===== src/rtl/spi_opb_pkg.sv =====
// Shared definitions for the SPI-to-OPB bridge: FSM encoding, default command
// codes and the bit numbers at which each frame field completes.
package spi_opb_pkg;

   typedef enum logic [2:0] {
      ST_IDLE,
      ST_CMD,
      ST_ADDR,
      ST_DUMMY,
      ST_RDATA,
      ST_WDATA,
      ST_IGNORE
   } state_t;

   localparam logic [7:0] CMD_RD_DEF = 8'h03;
   localparam logic [7:0] CMD_WR_DEF = 8'h02;

   // 1-based number of the last bit of each field within a frame
   localparam logic [6:0] BIT_CMD   = 7'd8;
   localparam logic [6:0] BIT_ADDR  = 7'd40;
   localparam logic [6:0] BIT_DUMMY = 7'd48;
   localparam logic [6:0] BIT_WDATA = 7'd72;
   localparam logic [6:0] BIT_RDATA = 7'd80;

endpackage


===== src/rtl/spi_in_sync.sv =====
// Synchronisers for the asynchronous SPI pins plus single-cycle SCK/CS_N edge
// pulses derived from the synchronised levels.
module spi_in_sync #(
   parameter int SYNC_STAGES = 2
) (
   input  logic i_clk,
   input  logic i_rst,
   input  logic i_sck,
   input  logic i_cs_n,
   input  logic i_mosi,
   output logic o_sck_rise,
   output logic o_sck_fall,
   output logic o_cs_fall,
   output logic o_cs_n,
   output logic o_mosi
);

   logic [SYNC_STAGES-1:0] r_sck_sync;
   logic [SYNC_STAGES-1:0] r_cs_sync;
   logic [SYNC_STAGES-1:0] r_mosi_sync;
   logic [SYNC_STAGES-1:0] r_vld;
   logic                   r_sck_prev;
   logic                   r_cs_prev;
   logic                   r_armed;
   logic                   w_sck_s;
   logic                   w_cs_s;

   assign w_sck_s = r_sck_sync[SYNC_STAGES-1];
   assign w_cs_s  = r_cs_sync[SYNC_STAGES-1];

   always_ff @(posedge i_clk or posedge i_rst) begin
      if (i_rst) begin
         r_sck_sync  <= '0;
         r_cs_sync   <= '1;
         r_mosi_sync <= '0;
         r_vld       <= '0;
         r_sck_prev  <= 1'b0;
         r_cs_prev   <= 1'b1;
         r_armed     <= 1'b0;
      end else begin
         r_sck_sync  <= (r_sck_sync << 1) | SYNC_STAGES'(i_sck);
         r_cs_sync   <= (r_cs_sync << 1) | SYNC_STAGES'(i_cs_n);
         r_mosi_sync <= (r_mosi_sync << 1) | SYNC_STAGES'(i_mosi);
         r_vld       <= (r_vld << 1) | SYNC_STAGES'(1'b1);
         r_sck_prev  <= w_sck_s;
         r_cs_prev   <= w_cs_s;
         // The reset-forced high level of CS_N is not a real one; only a CS_N
         // high seen through a fully flushed chain may precede a frame start.
         if (r_vld[SYNC_STAGES-1] && w_cs_s)
            r_armed <= 1'b1;
      end
   end

   assign o_sck_rise = w_sck_s & ~r_sck_prev;
   assign o_sck_fall = ~w_sck_s & r_sck_prev;
   assign o_cs_fall  = r_armed & r_cs_prev & ~w_cs_s;
   assign o_cs_n     = w_cs_s;
   assign o_mosi     = r_mosi_sync[SYNC_STAGES-1];

endmodule


===== src/rtl/spi_opb_bridge.sv =====
// SPI slave (mode 0) that turns read/write frames into single-cycle OPB
// decoder strobes, shifting read data back out on MISO.
//
// state     | meaning
// ST_IDLE   | waiting for CS_N falling edge
// ST_CMD    | shifting in the 8-bit command
// ST_ADDR   | shifting in the 32-bit address
// ST_DUMMY  | read: 8 dummy bits while decoder data is fetched
// ST_RDATA  | read: shifting 32 data bits out on MISO
// ST_WDATA  | write: shifting in 32 data bits
// ST_IGNORE | frame done or bad command, wait for CS_N high
module spi_opb_bridge
   import spi_opb_pkg::*;
#(
   parameter int         SYNC_STAGES = 2,
   parameter logic [7:0] CMD_RD      = CMD_RD_DEF,
   parameter logic [7:0] CMD_WR      = CMD_WR_DEF
) (
   input  logic        OPB_CLK,
   input  logic        OPB_RST,
   input  logic        SPI_SCK,
   input  logic        SPI_CS_N,
   input  logic        SPI_MOSI,
   output logic        SPI_MISO,
   output logic        SPI_MISO_OE,
   output logic        DEC_RE,
   output logic        DEC_WE,
   output logic [31:0] DEC_ADDR,
   output logic [31:0] DEC_DI,
   input  logic [31:0] DEC_DO,
   output logic        BUSY
);

   logic        w_sck_rise;
   logic        w_sck_fall;
   logic        w_cs_fall;
   logic        w_cs_n;
   logic        w_mosi;

   state_t      r_state;
   state_t      w_state_nxt;
   logic [6:0]  r_bit_cnt;
   logic [6:0]  w_bit_num;
   logic [31:0] r_shift;
   logic [31:0] w_shift_nxt;
   logic        r_is_rd;
   logic [31:0] r_dec_addr;
   logic [31:0] r_dec_di;
   logic        r_dec_re;
   logic        r_dec_we;
   logic        r_re_d;
   logic [31:0] r_rdata;
   logic [31:0] r_miso_sr;
   logic        r_miso_oe;
   logic        w_sample;
   logic        w_cmd_load;
   logic        w_addr_load;
   logic        w_re_set;
   logic        w_we_set;

   spi_in_sync #(
      .SYNC_STAGES (SYNC_STAGES)
   ) u_sync (
      .i_clk      (OPB_CLK),
      .i_rst      (OPB_RST),
      .i_sck      (SPI_SCK),
      .i_cs_n     (SPI_CS_N),
      .i_mosi     (SPI_MOSI),
      .o_sck_rise (w_sck_rise),
      .o_sck_fall (w_sck_fall),
      .o_cs_fall  (w_cs_fall),
      .o_cs_n     (w_cs_n),
      .o_mosi     (w_mosi)
   );

   assign w_bit_num   = r_bit_cnt + 7'd1;
   assign w_shift_nxt = {r_shift[30:0], w_mosi};
   assign w_sample    = w_sck_rise & ~w_cs_n &
                        (r_state != ST_IDLE) & (r_state != ST_IGNORE);

   always_ff @(posedge OPB_CLK or posedge OPB_RST) begin
      if (OPB_RST) r_state <= ST_IDLE;
      else         r_state <= w_state_nxt;
   end

   always_comb begin
      w_state_nxt = r_state;
      w_cmd_load  = 1'b0;
      w_addr_load = 1'b0;
      w_re_set    = 1'b0;
      w_we_set    = 1'b0;
      if (w_cs_n) begin
         w_state_nxt = ST_IDLE;
      end else begin
         case (r_state)
            ST_IDLE:
               if (w_cs_fall) w_state_nxt = ST_CMD;
            ST_CMD:
               if (w_sck_rise && w_bit_num == BIT_CMD) begin
                  w_cmd_load = 1'b1;
                  if (w_shift_nxt[7:0] == CMD_RD || w_shift_nxt[7:0] == CMD_WR)
                     w_state_nxt = ST_ADDR;
                  else
                     w_state_nxt = ST_IGNORE;
               end
            ST_ADDR:
               if (w_sck_rise && w_bit_num == BIT_ADDR) begin
                  w_addr_load = 1'b1;
                  w_re_set    = r_is_rd;
                  w_state_nxt = r_is_rd ? ST_DUMMY : ST_WDATA;
               end
            ST_DUMMY:
               if (w_sck_rise && w_bit_num == BIT_DUMMY) w_state_nxt = ST_RDATA;
            ST_RDATA:
               if (w_sck_rise && w_bit_num == BIT_RDATA) w_state_nxt = ST_IGNORE;
            ST_WDATA:
               if (w_sck_rise && w_bit_num == BIT_WDATA) begin
                  w_we_set    = 1'b1;
                  w_state_nxt = ST_IGNORE;
               end
            default: w_state_nxt = r_state;
         endcase
      end
   end

   always_ff @(posedge OPB_CLK or posedge OPB_RST) begin
      if (OPB_RST) begin
         r_bit_cnt  <= '0;
         r_shift    <= '0;
         r_is_rd    <= 1'b0;
         r_dec_addr <= '0;
         r_dec_di   <= '0;
         r_dec_re   <= 1'b0;
         r_dec_we   <= 1'b0;
         r_re_d     <= 1'b0;
         r_rdata    <= '0;
         r_miso_sr  <= '0;
         r_miso_oe  <= 1'b0;
      end else begin
         r_dec_re <= w_re_set;
         r_dec_we <= w_we_set;
         r_re_d   <= r_dec_re;
         if (r_state == ST_IDLE) r_bit_cnt <= '0;
         else if (w_sample)      r_bit_cnt <= w_bit_num;
         if (w_sample)    r_shift    <= w_shift_nxt;
         if (w_cmd_load)  r_is_rd    <= (w_shift_nxt[7:0] == CMD_RD);
         if (w_addr_load) r_dec_addr <= w_shift_nxt;
         if (w_we_set)    r_dec_di   <= w_shift_nxt;
         // decoder read data is valid the cycle after the DEC_RE cycle
         if (r_re_d)      r_rdata    <= DEC_DO;
         if (w_cs_n || (r_state == ST_RDATA && w_state_nxt == ST_IGNORE)) begin
            r_miso_oe <= 1'b0;
            r_miso_sr <= '0;
         end else if (r_state == ST_RDATA && w_sck_fall) begin
            if (!r_miso_oe) begin
               r_miso_oe <= 1'b1;
               r_miso_sr <= r_rdata;
            end else begin
               r_miso_sr <= r_miso_sr << 1;
            end
         end
      end
   end

   assign DEC_RE      = r_dec_re;
   assign DEC_WE      = r_dec_we;
   assign DEC_ADDR    = r_dec_addr;
   assign DEC_DI      = r_dec_di;
   assign SPI_MISO_OE = r_miso_oe;
   assign SPI_MISO    = r_miso_oe & r_miso_sr[31];
   assign BUSY        = (r_state != ST_IDLE) &&
                        !((r_state == ST_CMD) && (r_bit_cnt == 7'd0));

endmodule


===== config.mk =====
export PLATFORM = ihp-sg13g2
export DESIGN_NAME = spi_opb_bridge
export DESIGN_NICKNAME = d
export VERILOG_FILES = /design/src/rtl/spi_opb_pkg.sv /design/src/rtl/spi_in_sync.sv /design/src/rtl/spi_opb_bridge.sv
export SDC_FILE = /design/constraint.sdc
export NUM_CORES = 1
export LEC_CHECK = 0
export BUFFER_PORTS_ARGS = -buffer_cell sg13g2_buf_2
export CAP_MARGIN = 25
export CORE_ASPECT_RATIO = 0.75
export CORE_MARGIN = 20
export CORE_UTILIZATION = 45
export CTS_CLUSTER_DIAMETER = 50
export DETAILED_ROUTE_END_ITERATION = 8
export GPL_TIMING_DRIVEN = 0
export PLACE_DENSITY = 0.65
export SETUP_SLACK_MARGIN = 0.4
export SLEW_MARGIN = 10
export SYNTH_ARGS = -nofsm -noshare
export SYNTH_HDL_FRONTEND = slang
export SYNTH_HIERARCHICAL = 1
export SYNTH_SLANG_ARGS = --single-unit

===== constraint.sdc =====
create_clock -name OPB_CLK -period 8.1 [get_ports OPB_CLK]
set_input_delay 0 -clock OPB_CLK [delete_from_list [all_inputs] [get_ports OPB_CLK]]
set_output_delay 0 -clock OPB_CLK [all_outputs]
set_load 0.05 [all_outputs]

==> flow_metrics.tcl, run 1 <==
set metrics [dict create \
    slew_violations 0 \
    synth-seq-cells 185 \
    cts_buffer_depth 3 \
    hold_ws_ns 0.0954 \
    worstReg2RegEnd "DEC_ADDR[10]$_DFFE_PP0P_" \
    cp_max_fo 8 \
    core_um2 31100 \
    timing.rr.start "r_bit_cnt[3]$_DFFE_PP0P_" \
    drv_fanout 1 \
    utilization_pct 57.4 \
    rows 40 \
    drtPass1Iterations 4 \
    fin_crit_sh_pct 22.7 \
    ctsHtreeMaxLevel 5 \
    cts_buffers 49 \
    grt_pass1_wl_um 40100 \
    min_to "u_sync/r_mosi_sync[0]$_DFF_PP0_" \
    routedWlPerCell_um 28.8 \
    io_buffers 105 \
    drc_errors 0 \
    ir_drop_mv 0.924 \
    metal2Wirelength_um 13700 \
    cp_data_required_time_ns 8.35 \
    p_leak_nw 964 \
    synth_top_area_share_pct 63.5 \
    r2r_setup_slack_ns 6.26 \
    track_usage_pct 7.25 \
    finalSetupViolCount 0 \
    min_from "SPI_MOSI" \
    design_area_um2 17800 \
    cp.arrival_ns 2.09 \
    cap_violations 0 \
    synthTopCellsByCount "dfrbpq_1 (185), mux2_1 (124), nor2_1 (47)" \
    dr_wl_metal3_um 11600 \
    period_needed_ns 1.84 \
    syn_inst 626 \
    avgSynthCellArea_um2 22.8 \
    violations "max-fanout violations" \
    nets 922 \
    postCtsSetupBuffers 0 \
    grt_overflow 0 \
    clkLatencyLatePin_ns 0.37 \
    cts_root_buf "buf_8" \
    start_util_pct 45.9 \
    grt_max_degree 17 \
    rsz0062_at_grt "no" \
    dr_total_vias 5350 \
    place_hpwl_um 19300 \
    postPlaceCellArea_um2 15700 \
    maxSlewHeadroom_pct 83.2 \
    totalWireLength_um 25600 \
    fill_cells 1562 \
    slowest_delay_ns 0.30 \
    cp_slowest_cell "nand4_1" \
    gp_congestion 0.538 \
    synth.most_common_cell "dfrbpq_1" \
    cp-start-kind "flip-flop" \
    worstSetupPathType "flip-flop to flip-flop" \
    ant_nets 0 \
    cts_tree "done" \
    fin_tns_setup_ns 0 \
    die_height_um 194 \
    synthToLayoutAreaGrowth_pct 25.0 \
    ioPinCount 106 \
    hold_depth 2 \
    synth_top_area_cell "dfrbpq_1" \
    antenna_found_initial 0 \
    yosys_most_used_dff "dfrbpq_1" \
    first_iter_violations 200 \
    hold_class "input port to flip-flop" \
    cts_num_sinks 185 \
    final_layout_size_suffix_gt1_share_pct 20.6 \
    synth_warnings 4 \
    antenna_cells 0 \
    status "complete, but fails checks" \
    p_per_area_nw_per_um2 121 \
    cts-resized-gates 0 \
    wl_metal4_um 289 \
    clock.fmax_mhz 544 \
    finClkSkew_ns 0.00530 \
    seq_area_frac_synth_pct 63.5 \
    die-width_um 246 \
    power_w 0.00216 \
    crit_chain "buf_16 > nand4_1 > nor2_2 > xnor2_1 > nor4_2 > buf_8 > buf_16 > buf_1 > mux2_1" \
    synth_area_um2 14300 \
    synth_area_leaders "dfrbpq_1 (64%), mux2_1 (16%), o21ai_1 (2.6%)" \
    synth_cell_type_count 32 \
    syn-num-nets 663 \
    worstSetupEndpointType "flip-flop" \
    grt_pass1_vias 5840 \
    r2r_cells 9 \
    worstMarginPinSlew_ns 0.420 \
    path_common_cell "buf_16" \
    finalHoldViolCount 0 \
    tap_cells 0 \
    hold_buffers 36 \
    path_clk_slew_ns 0.03 \
    avgViaCountPerCell 6.01 \
    fp.dieArea_um2 47700 \
]
==> critical path, delay by kind of cell, from the launching register on <==
family / cells / cell delay [ns]
XOR/XNOR: 1 / 0.14
buffers and inverters: 4 / 0.54
flip-flops: 1 / 0.21
multiplexers: 1 / 0.23
AND/OR/NAND/NOR: 3 / 0.60
==> final cells by class <==
type	count	area [µm²]	share of cell area [%]
Sequential cell	185	9060	50.8
Multi-Input combinational cell	380	4590	25.7
Timing Repair Buffer	208	2030	11.4
Clock buffer	49	1500	8.43
Buffer	44	519	2.91
Inverter	16	92.5	0.519
Clock inverter	7	38.1	0.214
Tie cell	1	7.26	0.0407
==> logic make-up after synthesis <==
group | synth area share (%)
muxes | 16.0
other | 0.0509
and+or+nand+nor | 9.93
buffers and inverters | 4.28
xor gates and xnor gates | 0.814
DFF | 63.5
AOI/OAI and AO/OA | 5.37
==> registers in the layout (all words and copies together), names as in the netlist, 3 cells and up <==
name	flops
r_miso_sr	32
DEC_DI	32
r_rdata	32
r_bit_cnt	7
r_shift	31
DEC_ADDR	32
r_state	3
==> power breakdown <==
group          internal (W)  total [W]  switching, W
clock network      0.000588   0.000869      0.000280
registers           0.00124    0.00124    0.00000299
logic             0.0000219  0.0000459     0.0000239
total               0.00185    0.00216      0.000307
==> metal layers <==
layer   global-route usage [%]  vias to the layer above  part of all wire (%)
Metal1                       -                     2811                     -
Metal2                    18.1                     2472                    54
Metal3                    11.6                       65                    45
Metal4                   0.142                        2                   1.1
Metal5                       0                        -                 0.043
==> layout by cell type, fill, tap and decap left out, types with 2 or more instances in the layout <==
| cell type | Yosys | routed |
|---|---|---|
| dfrbpq_1 | 185 | 185 |
| mux2_1 | 124 | 124 |
| buf_2 | 17 | 122 |
| buf_1 | 22 | 89 |
| nor2_1 | 47 | 47 |
| o21ai_1 | 41 | 41 |
| nor2b_1 | 40 | 40 |
| dlygate4sd3_1 | 0 | 36 |
| a21oi_1 | 35 | 35 |
| nand2_1 | 35 | 35 |
| buf_8 | 1 | 34 |
| inv_1 | 15 | 22 |
| buf_16 | 4 | 20 |
| nor3_1 | 7 | 7 |
| a21o_1 | 6 | 6 |
| nor4_1 | 6 | 6 |
| xnor2_1 | 6 | 6 |
| nand3_1 | 5 | 5 |
| nand2b_1 | 5 | 5 |
| nand4_1 | 4 | 4 |
| and2_1 | 4 | 4 |
| or4_1 | 3 | 3 |
| nand3b_1 | 2 | 2 |
| xor2_1 | 2 | 2 |
| mux2_2 | 2 | 2 |
==> through the flow <==
step | setup slack (ns) | cells
final | 6.26 | 890
after global routing | 6.14 | 890
after CTS | 6.23 | 890
after detailed placement | 6.26 | 798
after global placement | 3.87 | 731
after floorplan | 4.94 | 626
==> worst max-delay path by stage <==
stage / start / to / slack (ns) / cells past startpoint
6_report: r_bit_cnt[3]$_DFFE_PP0P_ / DEC_ADDR[10]$_DFFE_PP0P_ / 6.26 / 9
5_1_grt: r_bit_cnt[3]$_DFFE_PP0P_ / DEC_ADDR[19]$_DFFE_PP0P_ / 6.14 / 9
4_1_cts: r_bit_cnt[3]$_DFFE_PP0P_ / DEC_ADDR[10]$_DFFE_PP0P_ / 6.23 / 9
3_5_place_dp: r_bit_cnt[3]$_DFFE_PP0P_ / DEC_ADDR[10]$_DFFE_PP0P_ / 6.26 / 9
3_3_place_gp: OPB_RST / DEC_ADDR[23]$_DFFE_PP0P_ / 3.87 / 2
2_1_floorplan: OPB_RST / DEC_ADDR[0]$_DFFE_PP0P_ / 4.94 / 1
Note: power is estimated with default switching activity, not from simulation.
==> run 2: changes to the inputs <==
--- a/config.mk
+++ b/config.mk
@@ -13,7 +13,7 @@
 export CTS_CLUSTER_DIAMETER = 50
 export DETAILED_ROUTE_END_ITERATION = 8
 export GPL_TIMING_DRIVEN = 0
-export PLACE_DENSITY = 0.65
+export PLACE_DENSITY = 0.67
 export SETUP_SLACK_MARGIN = 0.4
 export SLEW_MARGIN = 10
 export SYNTH_ARGS = -nofsm -noshare
==> constraint.sdc (replaced) <==
create_clock -name OPB_CLK -period 1.5 [get_ports OPB_CLK]
set_input_delay 0 -clock OPB_CLK [delete_from_list [all_inputs] [get_ports OPB_CLK]]
set_output_delay 0 -clock OPB_CLK [all_outputs]
set_load 0.05 [all_outputs]
==> run 2 against run 1 <==
  * The flow still finishes with violations (max-fanout violations)
  * Critical path depth fell by 1
  * Register-to-register slack got worse by 6.1 ns
  * Design area up 9.4%
  * Clock skew increased by 0.00056 ns
  * Fmax rose by 33%
  * Combinational power increased to 6.6 times the previous value
  * Worst hold slack improved by 0.0048 ns
  * Clock-buffer cell count rose by 1
  * Non-clock buffer count grew 41
  * Critical endpoint is now DEC_ADDR[27]$_DFFE_PP0P_
  * Largest power group unchanged
==> flow_metrics.tcl, run 2 (same netlist as run 1, synthesis figures left out) <==
set metrics [dict create \
    avgViaCountPerCell 5.85 \
    fp.dieArea_um2 47700 \
    min_from "SPI_SCK" \
    first_iter_violations 239 \
    track_usage_pct 7.69 \
    status "complete, but fails checks" \
    clkLatencyLatePin_ns 0.37 \
    drv_fanout 1 \
    r2r_cells 8 \
    nets 963 \
    ctsHtreeMaxLevel 5 \
    hold_class "input port to flip-flop" \
    cts_buffers 49 \
    layout_common_cells "dfrbpq_1 (180), buf_2 (124), mux2_1 (124), buf_1 (78), buf_8 (60)" \
    worstSetupEndpointType "flip-flop" \
    cts_tree "done" \
    power_w 0.0117 \
    utilization_pct 62.8 \
    cts_num_sinks 185 \
    totalWireLength_um 27500 \
    rows 40 \
    slew_violations 0 \
    p_per_area_nw_per_um2 600 \
    r2r_setup_slack_ns 0.12 \
    worstReg2RegEnd "DEC_ADDR[27]$_DFFE_PP0P_" \
    worstSetupPathType "flip-flop to flip-flop" \
    cp_max_fo 8 \
    period_needed_ns 1.38 \
    routedWlPerCell_um 29.5 \
    timing.rr.start "r_bit_cnt[0]$_DFFE_PP0P_" \
    hold_depth 2 \
    finalSetupViolCount 0 \
    gp_congestion 0.565 \
    start_util_pct 45.9 \
    rsz0062_at_grt "yes" \
    ir_drop_mv 5.75 \
    grt_pass1_vias 6095 \
    cp-start-kind "flip-flop" \
    ioPinCount 106 \
    cts_root_buf "buf_8" \
    p_leak_nw 918 \
    grt_pass1_wl_um 42600 \
    final_common_cell "dfrbpq_1" \
    violations "max-fanout violations" \
    grt_max_degree 17 \
    fin_crit_sh_pct 91.9 \
    place_hpwl_um 19800 \
    io_buffers 105 \
    synthToLayoutAreaGrowth_pct 36.7 \
    drtPass1Iterations 4 \
    path_clk_slew_ns 0.03 \
    drc_errors 0 \
    cp.arrival_ns 1.62 \
    final_layout_size_suffix_gt1_share_pct 29.2 \
    finalHoldViolCount 0 \
    worstMarginPinSlew_ns 0.298 \
    die_height_um 194 \
    die-width_um 246 \
    ant_nets 0 \
    cts_buffer_depth 3 \
    antenna_cells 0 \
    clock.fmax_mhz 725 \
    cp_data_required_time_ns 1.74 \
    finClkSkew_ns 0.00586 \
    grt_overflow 0 \
    core_um2 31100 \
    maxSlewHeadroom_pct 88.1 \
    antenna_found_initial 0 \
    fill_cells 1393 \
    dr_total_vias 5453 \
    cap_violations 0 \
    tap_cells 0 \
    min_to "u_sync/r_sck_sync[0]$_DFF_PP0_" \
]
-- run 2: stage by stage --
stage	instances	TNS [ns]	cell area [µm²]	hold WS, ns	setup slack [ns]
after floorplan	626	0	14400	0.0322	0.212
after global placement	731	-0.0414	15400	0.0939	-0.00837
after detailed placement	796	-19.47	15900	0.0951	-0.340
after CTS	918	0	19100	0.0799	0.134
after global routing	932	0	19500	0.0783	0.0538
final	932	0	19500	0.100	0.121
-- run 2: area by class of cell --
cell class,instances,area (µm²),area share (%)
buffer,44,856,4.39
sequential,185,9070,46.5
tie,1,7.26,0.0372
clock buffer,50,1510,7.75
clock inverter,7,38.1,0.195
inverter,16,102,0.521
multi-input combinational,380,4710,24.1
timing repair buffer,249,3210,16.5
-- run 2: per-layer routing --
| metal | routed length, µm | GRT usage (%) | vias to the layer above |
|---|---|---|---|
| Metal1 | - | - | 2894 |
| Metal2 | 14300 | 18.2 | 2485 |
| Metal3 | 12800 | 13.1 | 74 |
| Metal4 | 483 | 0.114 | 0 |
| Metal5 | 0 | 0 | - |
-- run 2: power breakdown --
part	internal [W]	switching, W
clock	0.00318	0.00150
combinational	0.000159	0.000145
sequential	0.00670	0.0000156
-- run 2: critical path, cell delays in order (launching register included) --
cell      delay (ns)
dfrbpq_1        0.20
nand3_1         0.09
buf_2           0.11
or4_1           0.22
nor4_2          0.17
buf_8           0.15
buf_16          0.08
buf_16          0.07
mux2_1          0.16
-- run 2: timing repair --
item | 4_1_cts | 5_1_grt
cloned | 0 | 0
setup endpoints to repair | 151 | 151
hold buffers | 36 | 0
setup buffers | 29 | 14
endpoints found under the hold margin | 38 | 0
resized for setup | 123 | 35
pin swaps | 18 | 14
-- run 2: worst max-delay path by stage --
| stage | startpoint | to | slack [ns] | cells past startpoint |
|---|---|---|---|---|
| 2_1_floorplan | r_bit_cnt[3]$_DFFE_PP0P_ | DEC_ADDR[10]$_DFFE_PP0P_ | 0.21 | 8 |
| 3_3_place_gp | r_state[2]$_DFF_PP0_ | r_miso_sr[21]$_DFFE_PP0P_ | -0.008 | 7 |
| 3_5_place_dp | r_state[0]$_DFF_PP0_ | r_miso_sr[8]$_DFFE_PP0P_ | -0.34 | 9 |
| 4_1_cts | r_bit_cnt[3]$_DFFE_PP0P_ | DEC_ADDR[11]$_DFFE_PP0P_ | 0.13 | 9 |
| 5_1_grt | u_sync/r_sck_sync[1]$_DFF_PP0_ | r_miso_sr[8]$_DFFE_PP0P_ | 0.05 | 9 |
| 6_report | r_bit_cnt[0]$_DFFE_PP0P_ | DEC_ADDR[27]$_DFFE_PP0P_ | 0.12 | 8 |
==> run 3: changes to the inputs <==
--- a/config.mk
+++ b/config.mk
@@ -5,6 +5,7 @@
 export SDC_FILE = /design/constraint.sdc
 export NUM_CORES = 1
 export LEC_CHECK = 0
+export ABC_CLOCK_PERIOD_IN_PS = 1500
 export BUFFER_PORTS_ARGS = -buffer_cell sg13g2_buf_2
 export CAP_MARGIN = 25
 export CORE_ASPECT_RATIO = 0.75
@@ -14,6 +15,7 @@
 export DETAILED_ROUTE_END_ITERATION = 8
 export GPL_TIMING_DRIVEN = 0
 export PLACE_DENSITY = 0.67
+export RECOVER_POWER = 25
 export SETUP_SLACK_MARGIN = 0.4
 export SLEW_MARGIN = 10
 export SYNTH_ARGS = -nofsm -noshare
==> run 3 against run 2 <==
  * The run still ends with max-fanout violations unresolved
  * First-iteration DRC count up 0.42%
  * Die area unchanged
  * Non-clock buffer count unchanged
==> flow_metrics.tcl, run 3 (same netlist as run 1, synthesis figures left out) <==
set metrics [dict create \
    fin_tns_setup_ns 0 \
    grt_pass1_wl_um 42600 \
    first_iter_violations 240 \
    dr_wl_metal3_um 12800 \
    nets 963 \
    place_hpwl_um 19800 \
    cts_buffer_depth 3 \
    status "complete, but fails checks" \
    rows 40 \
    cts_buffers 49 \
    core_um2 31100 \
    rsz0062_at_grt "yes" \
    p_per_area_nw_per_um2 600 \
    metal2Wirelength_um 14300 \
    cap_violations 0 \
    antenna_found_initial 0 \
    final_common_cell "dfrbpq_1" \
    route.top_layer_used "Metal4" \
    worstSetupEndpointType "flip-flop" \
    power_w 0.0117 \
    layout_common_cells "dfrbpq_1 (181), mux2_1 (124), buf_2 (123), buf_1 (79), buf_8 (60)" \
    worstSetupPathType "flip-flop to flip-flop" \
    cp_data_required_time_ns 1.74 \
    ioPinCount 106 \
    slowest_delay_ns 0.22 \
    setup_slack_ns 0.113 \
    ir_drop_mv 5.75 \
    finClkSkew_ns 0.00586 \
    slew_violations 0 \
    antenna_cells 0 \
    path_common_cell "buf_16" \
    finalHoldViolCount 0 \
    fin_crit_sh_pct 92.5 \
    die_height_um 194 \
    start_util_pct 45.9 \
    cp.arrival_ns 1.63 \
    cp_max_fo 8 \
    dr_total_vias 5461 \
    totalWireLength_um 27500 \
    tap_cells 0 \
    drc_errors 0 \
    clock.fmax_mhz 721 \
    wl_metal4_um 474 \
    avgViaCountPerCell 5.86 \
    path_clk_slew_ns 0.03 \
    drtPass1Iterations 4 \
    cts_root_buf "buf_8" \
    drv_fanout 1 \
    cp_slowest_cell "or4_1" \
    grt_overflow 0 \
    grt_pass1_vias 6095 \
    clkLatencyLatePin_ns 0.37 \
    worstMarginPinSlew_ns 0.296 \
    maxSlewHeadroom_pct 88.2 \
    track_usage_pct 7.69 \
    period_needed_ns 1.39 \
    die-width_um 246 \
    ant_nets 0 \
    hold_class "input port to flip-flop" \
    cts_num_sinks 185 \
    io_buffers 105 \
    cp-start-kind "flip-flop" \
    violations "max-fanout violations" \
    gp_congestion 0.565 \
    synthToLayoutAreaGrowth_pct 36.7 \
    fp.dieArea_um2 47700 \
    crit_chain "nand3_1 > buf_2 > or4_1 > nor4_2 > buf_8 > buf_16 > buf_16 > mux2_1" \
    post-place-ws_ns -0.340 \
    utilization_pct 62.8 \
    routedWlPerCell_um 29.6 \
    p_leak_nw 918 \
    final_layout_size_suffix_gt1_share_pct 28.9 \
    grt_max_degree 17 \
    cts_tree "done" \
    ctsHtreeMaxLevel 5 \
    finalSetupViolCount 0 \
]
run 3: cell type report:
| cell class | instances | area [µm²] |
|---|---|---|
| clock inverter | 7 | 38.1 |
| multi-input combinational | 380 | 4710 |
| fill | 1394 | 11600 |
| timing repair buffer | 249 | 3210 |
| clock buffer | 50 | 1510 |
| inverter | 16 | 96.2 |
| tie | 1 | 7.26 |
| buffer | 44 | 856 |
| sequential | 185 | 9070 |
run 3: what timing repair did:
action                                 CTS  global route
gates cloned                             0             0
hold buffers                            36             0
endpoints found under the hold margin   38             0
setup buffers                           29            14
pin swaps                               18            14
gates resized for setup                123            35
setup endpoints to repair              151           151
run 3: worst paths after layout:
kind	startpoint	endpoint	slack, ns	cells after the start
worst min register to register	u_sync/r_sck_sync[0]$_DFF_PP0_	u_sync/r_sck_sync[1]$_DFF_PP0_	0.20	0
worst max register to register	r_bit_cnt[0]$_DFFE_PP0P_	DEC_ADDR[27]$_DFFE_PP0P_	0.11	8
max in group asynchronous	OPB_RST	DEC_DI[28]$_DFFE_PP0P_	0.59	7
worst min-delay path	SPI_SCK	u_sync/r_sck_sync[0]$_DFF_PP0_	0.1	2
worst max-delay path	r_bit_cnt[0]$_DFFE_PP0P_	DEC_ADDR[27]$_DFFE_PP0P_	0.11	8
min in group asynchronous	OPB_RST	r_miso_sr[20]$_DFFE_PP0P_	0.21	4
run 3: power breakdown:
part           internal, W  switching [W]  total, W
sequential         0.00670      0.0000152   0.00671
combinational     0.000159       0.000145  0.000304
clock              0.00318        0.00150   0.00468
total               0.0100        0.00166    0.0117
run 3: per-layer routing:
metal   up-vias  track usage, %
Metal5        -               0
Metal1     2894               -
Metal2     2483            18.2
Metal3       84            13.1
Metal4        0           0.114
run 3: worst max-delay path, delay by kind of cell (launching register included):
family | cells | cell delay [ns]
and+or+nand+nor | 3 | 0.48
muxes | 1 | 0.16
DFF | 1 | 0.21
buffers and inverters | 4 | 0.41
run 3: metrics by stage:
stage          hold slack (ns)  instances  cell area [µm²]
2_1_floorplan           0.0322        626            14400
3_3_place_gp            0.0939        731            15400
3_5_place_dp            0.0951        796            15900
4_1_cts                 0.0799        918            19100
5_1_grt                 0.0783        932            19500
6_report                0.0996        932            19500
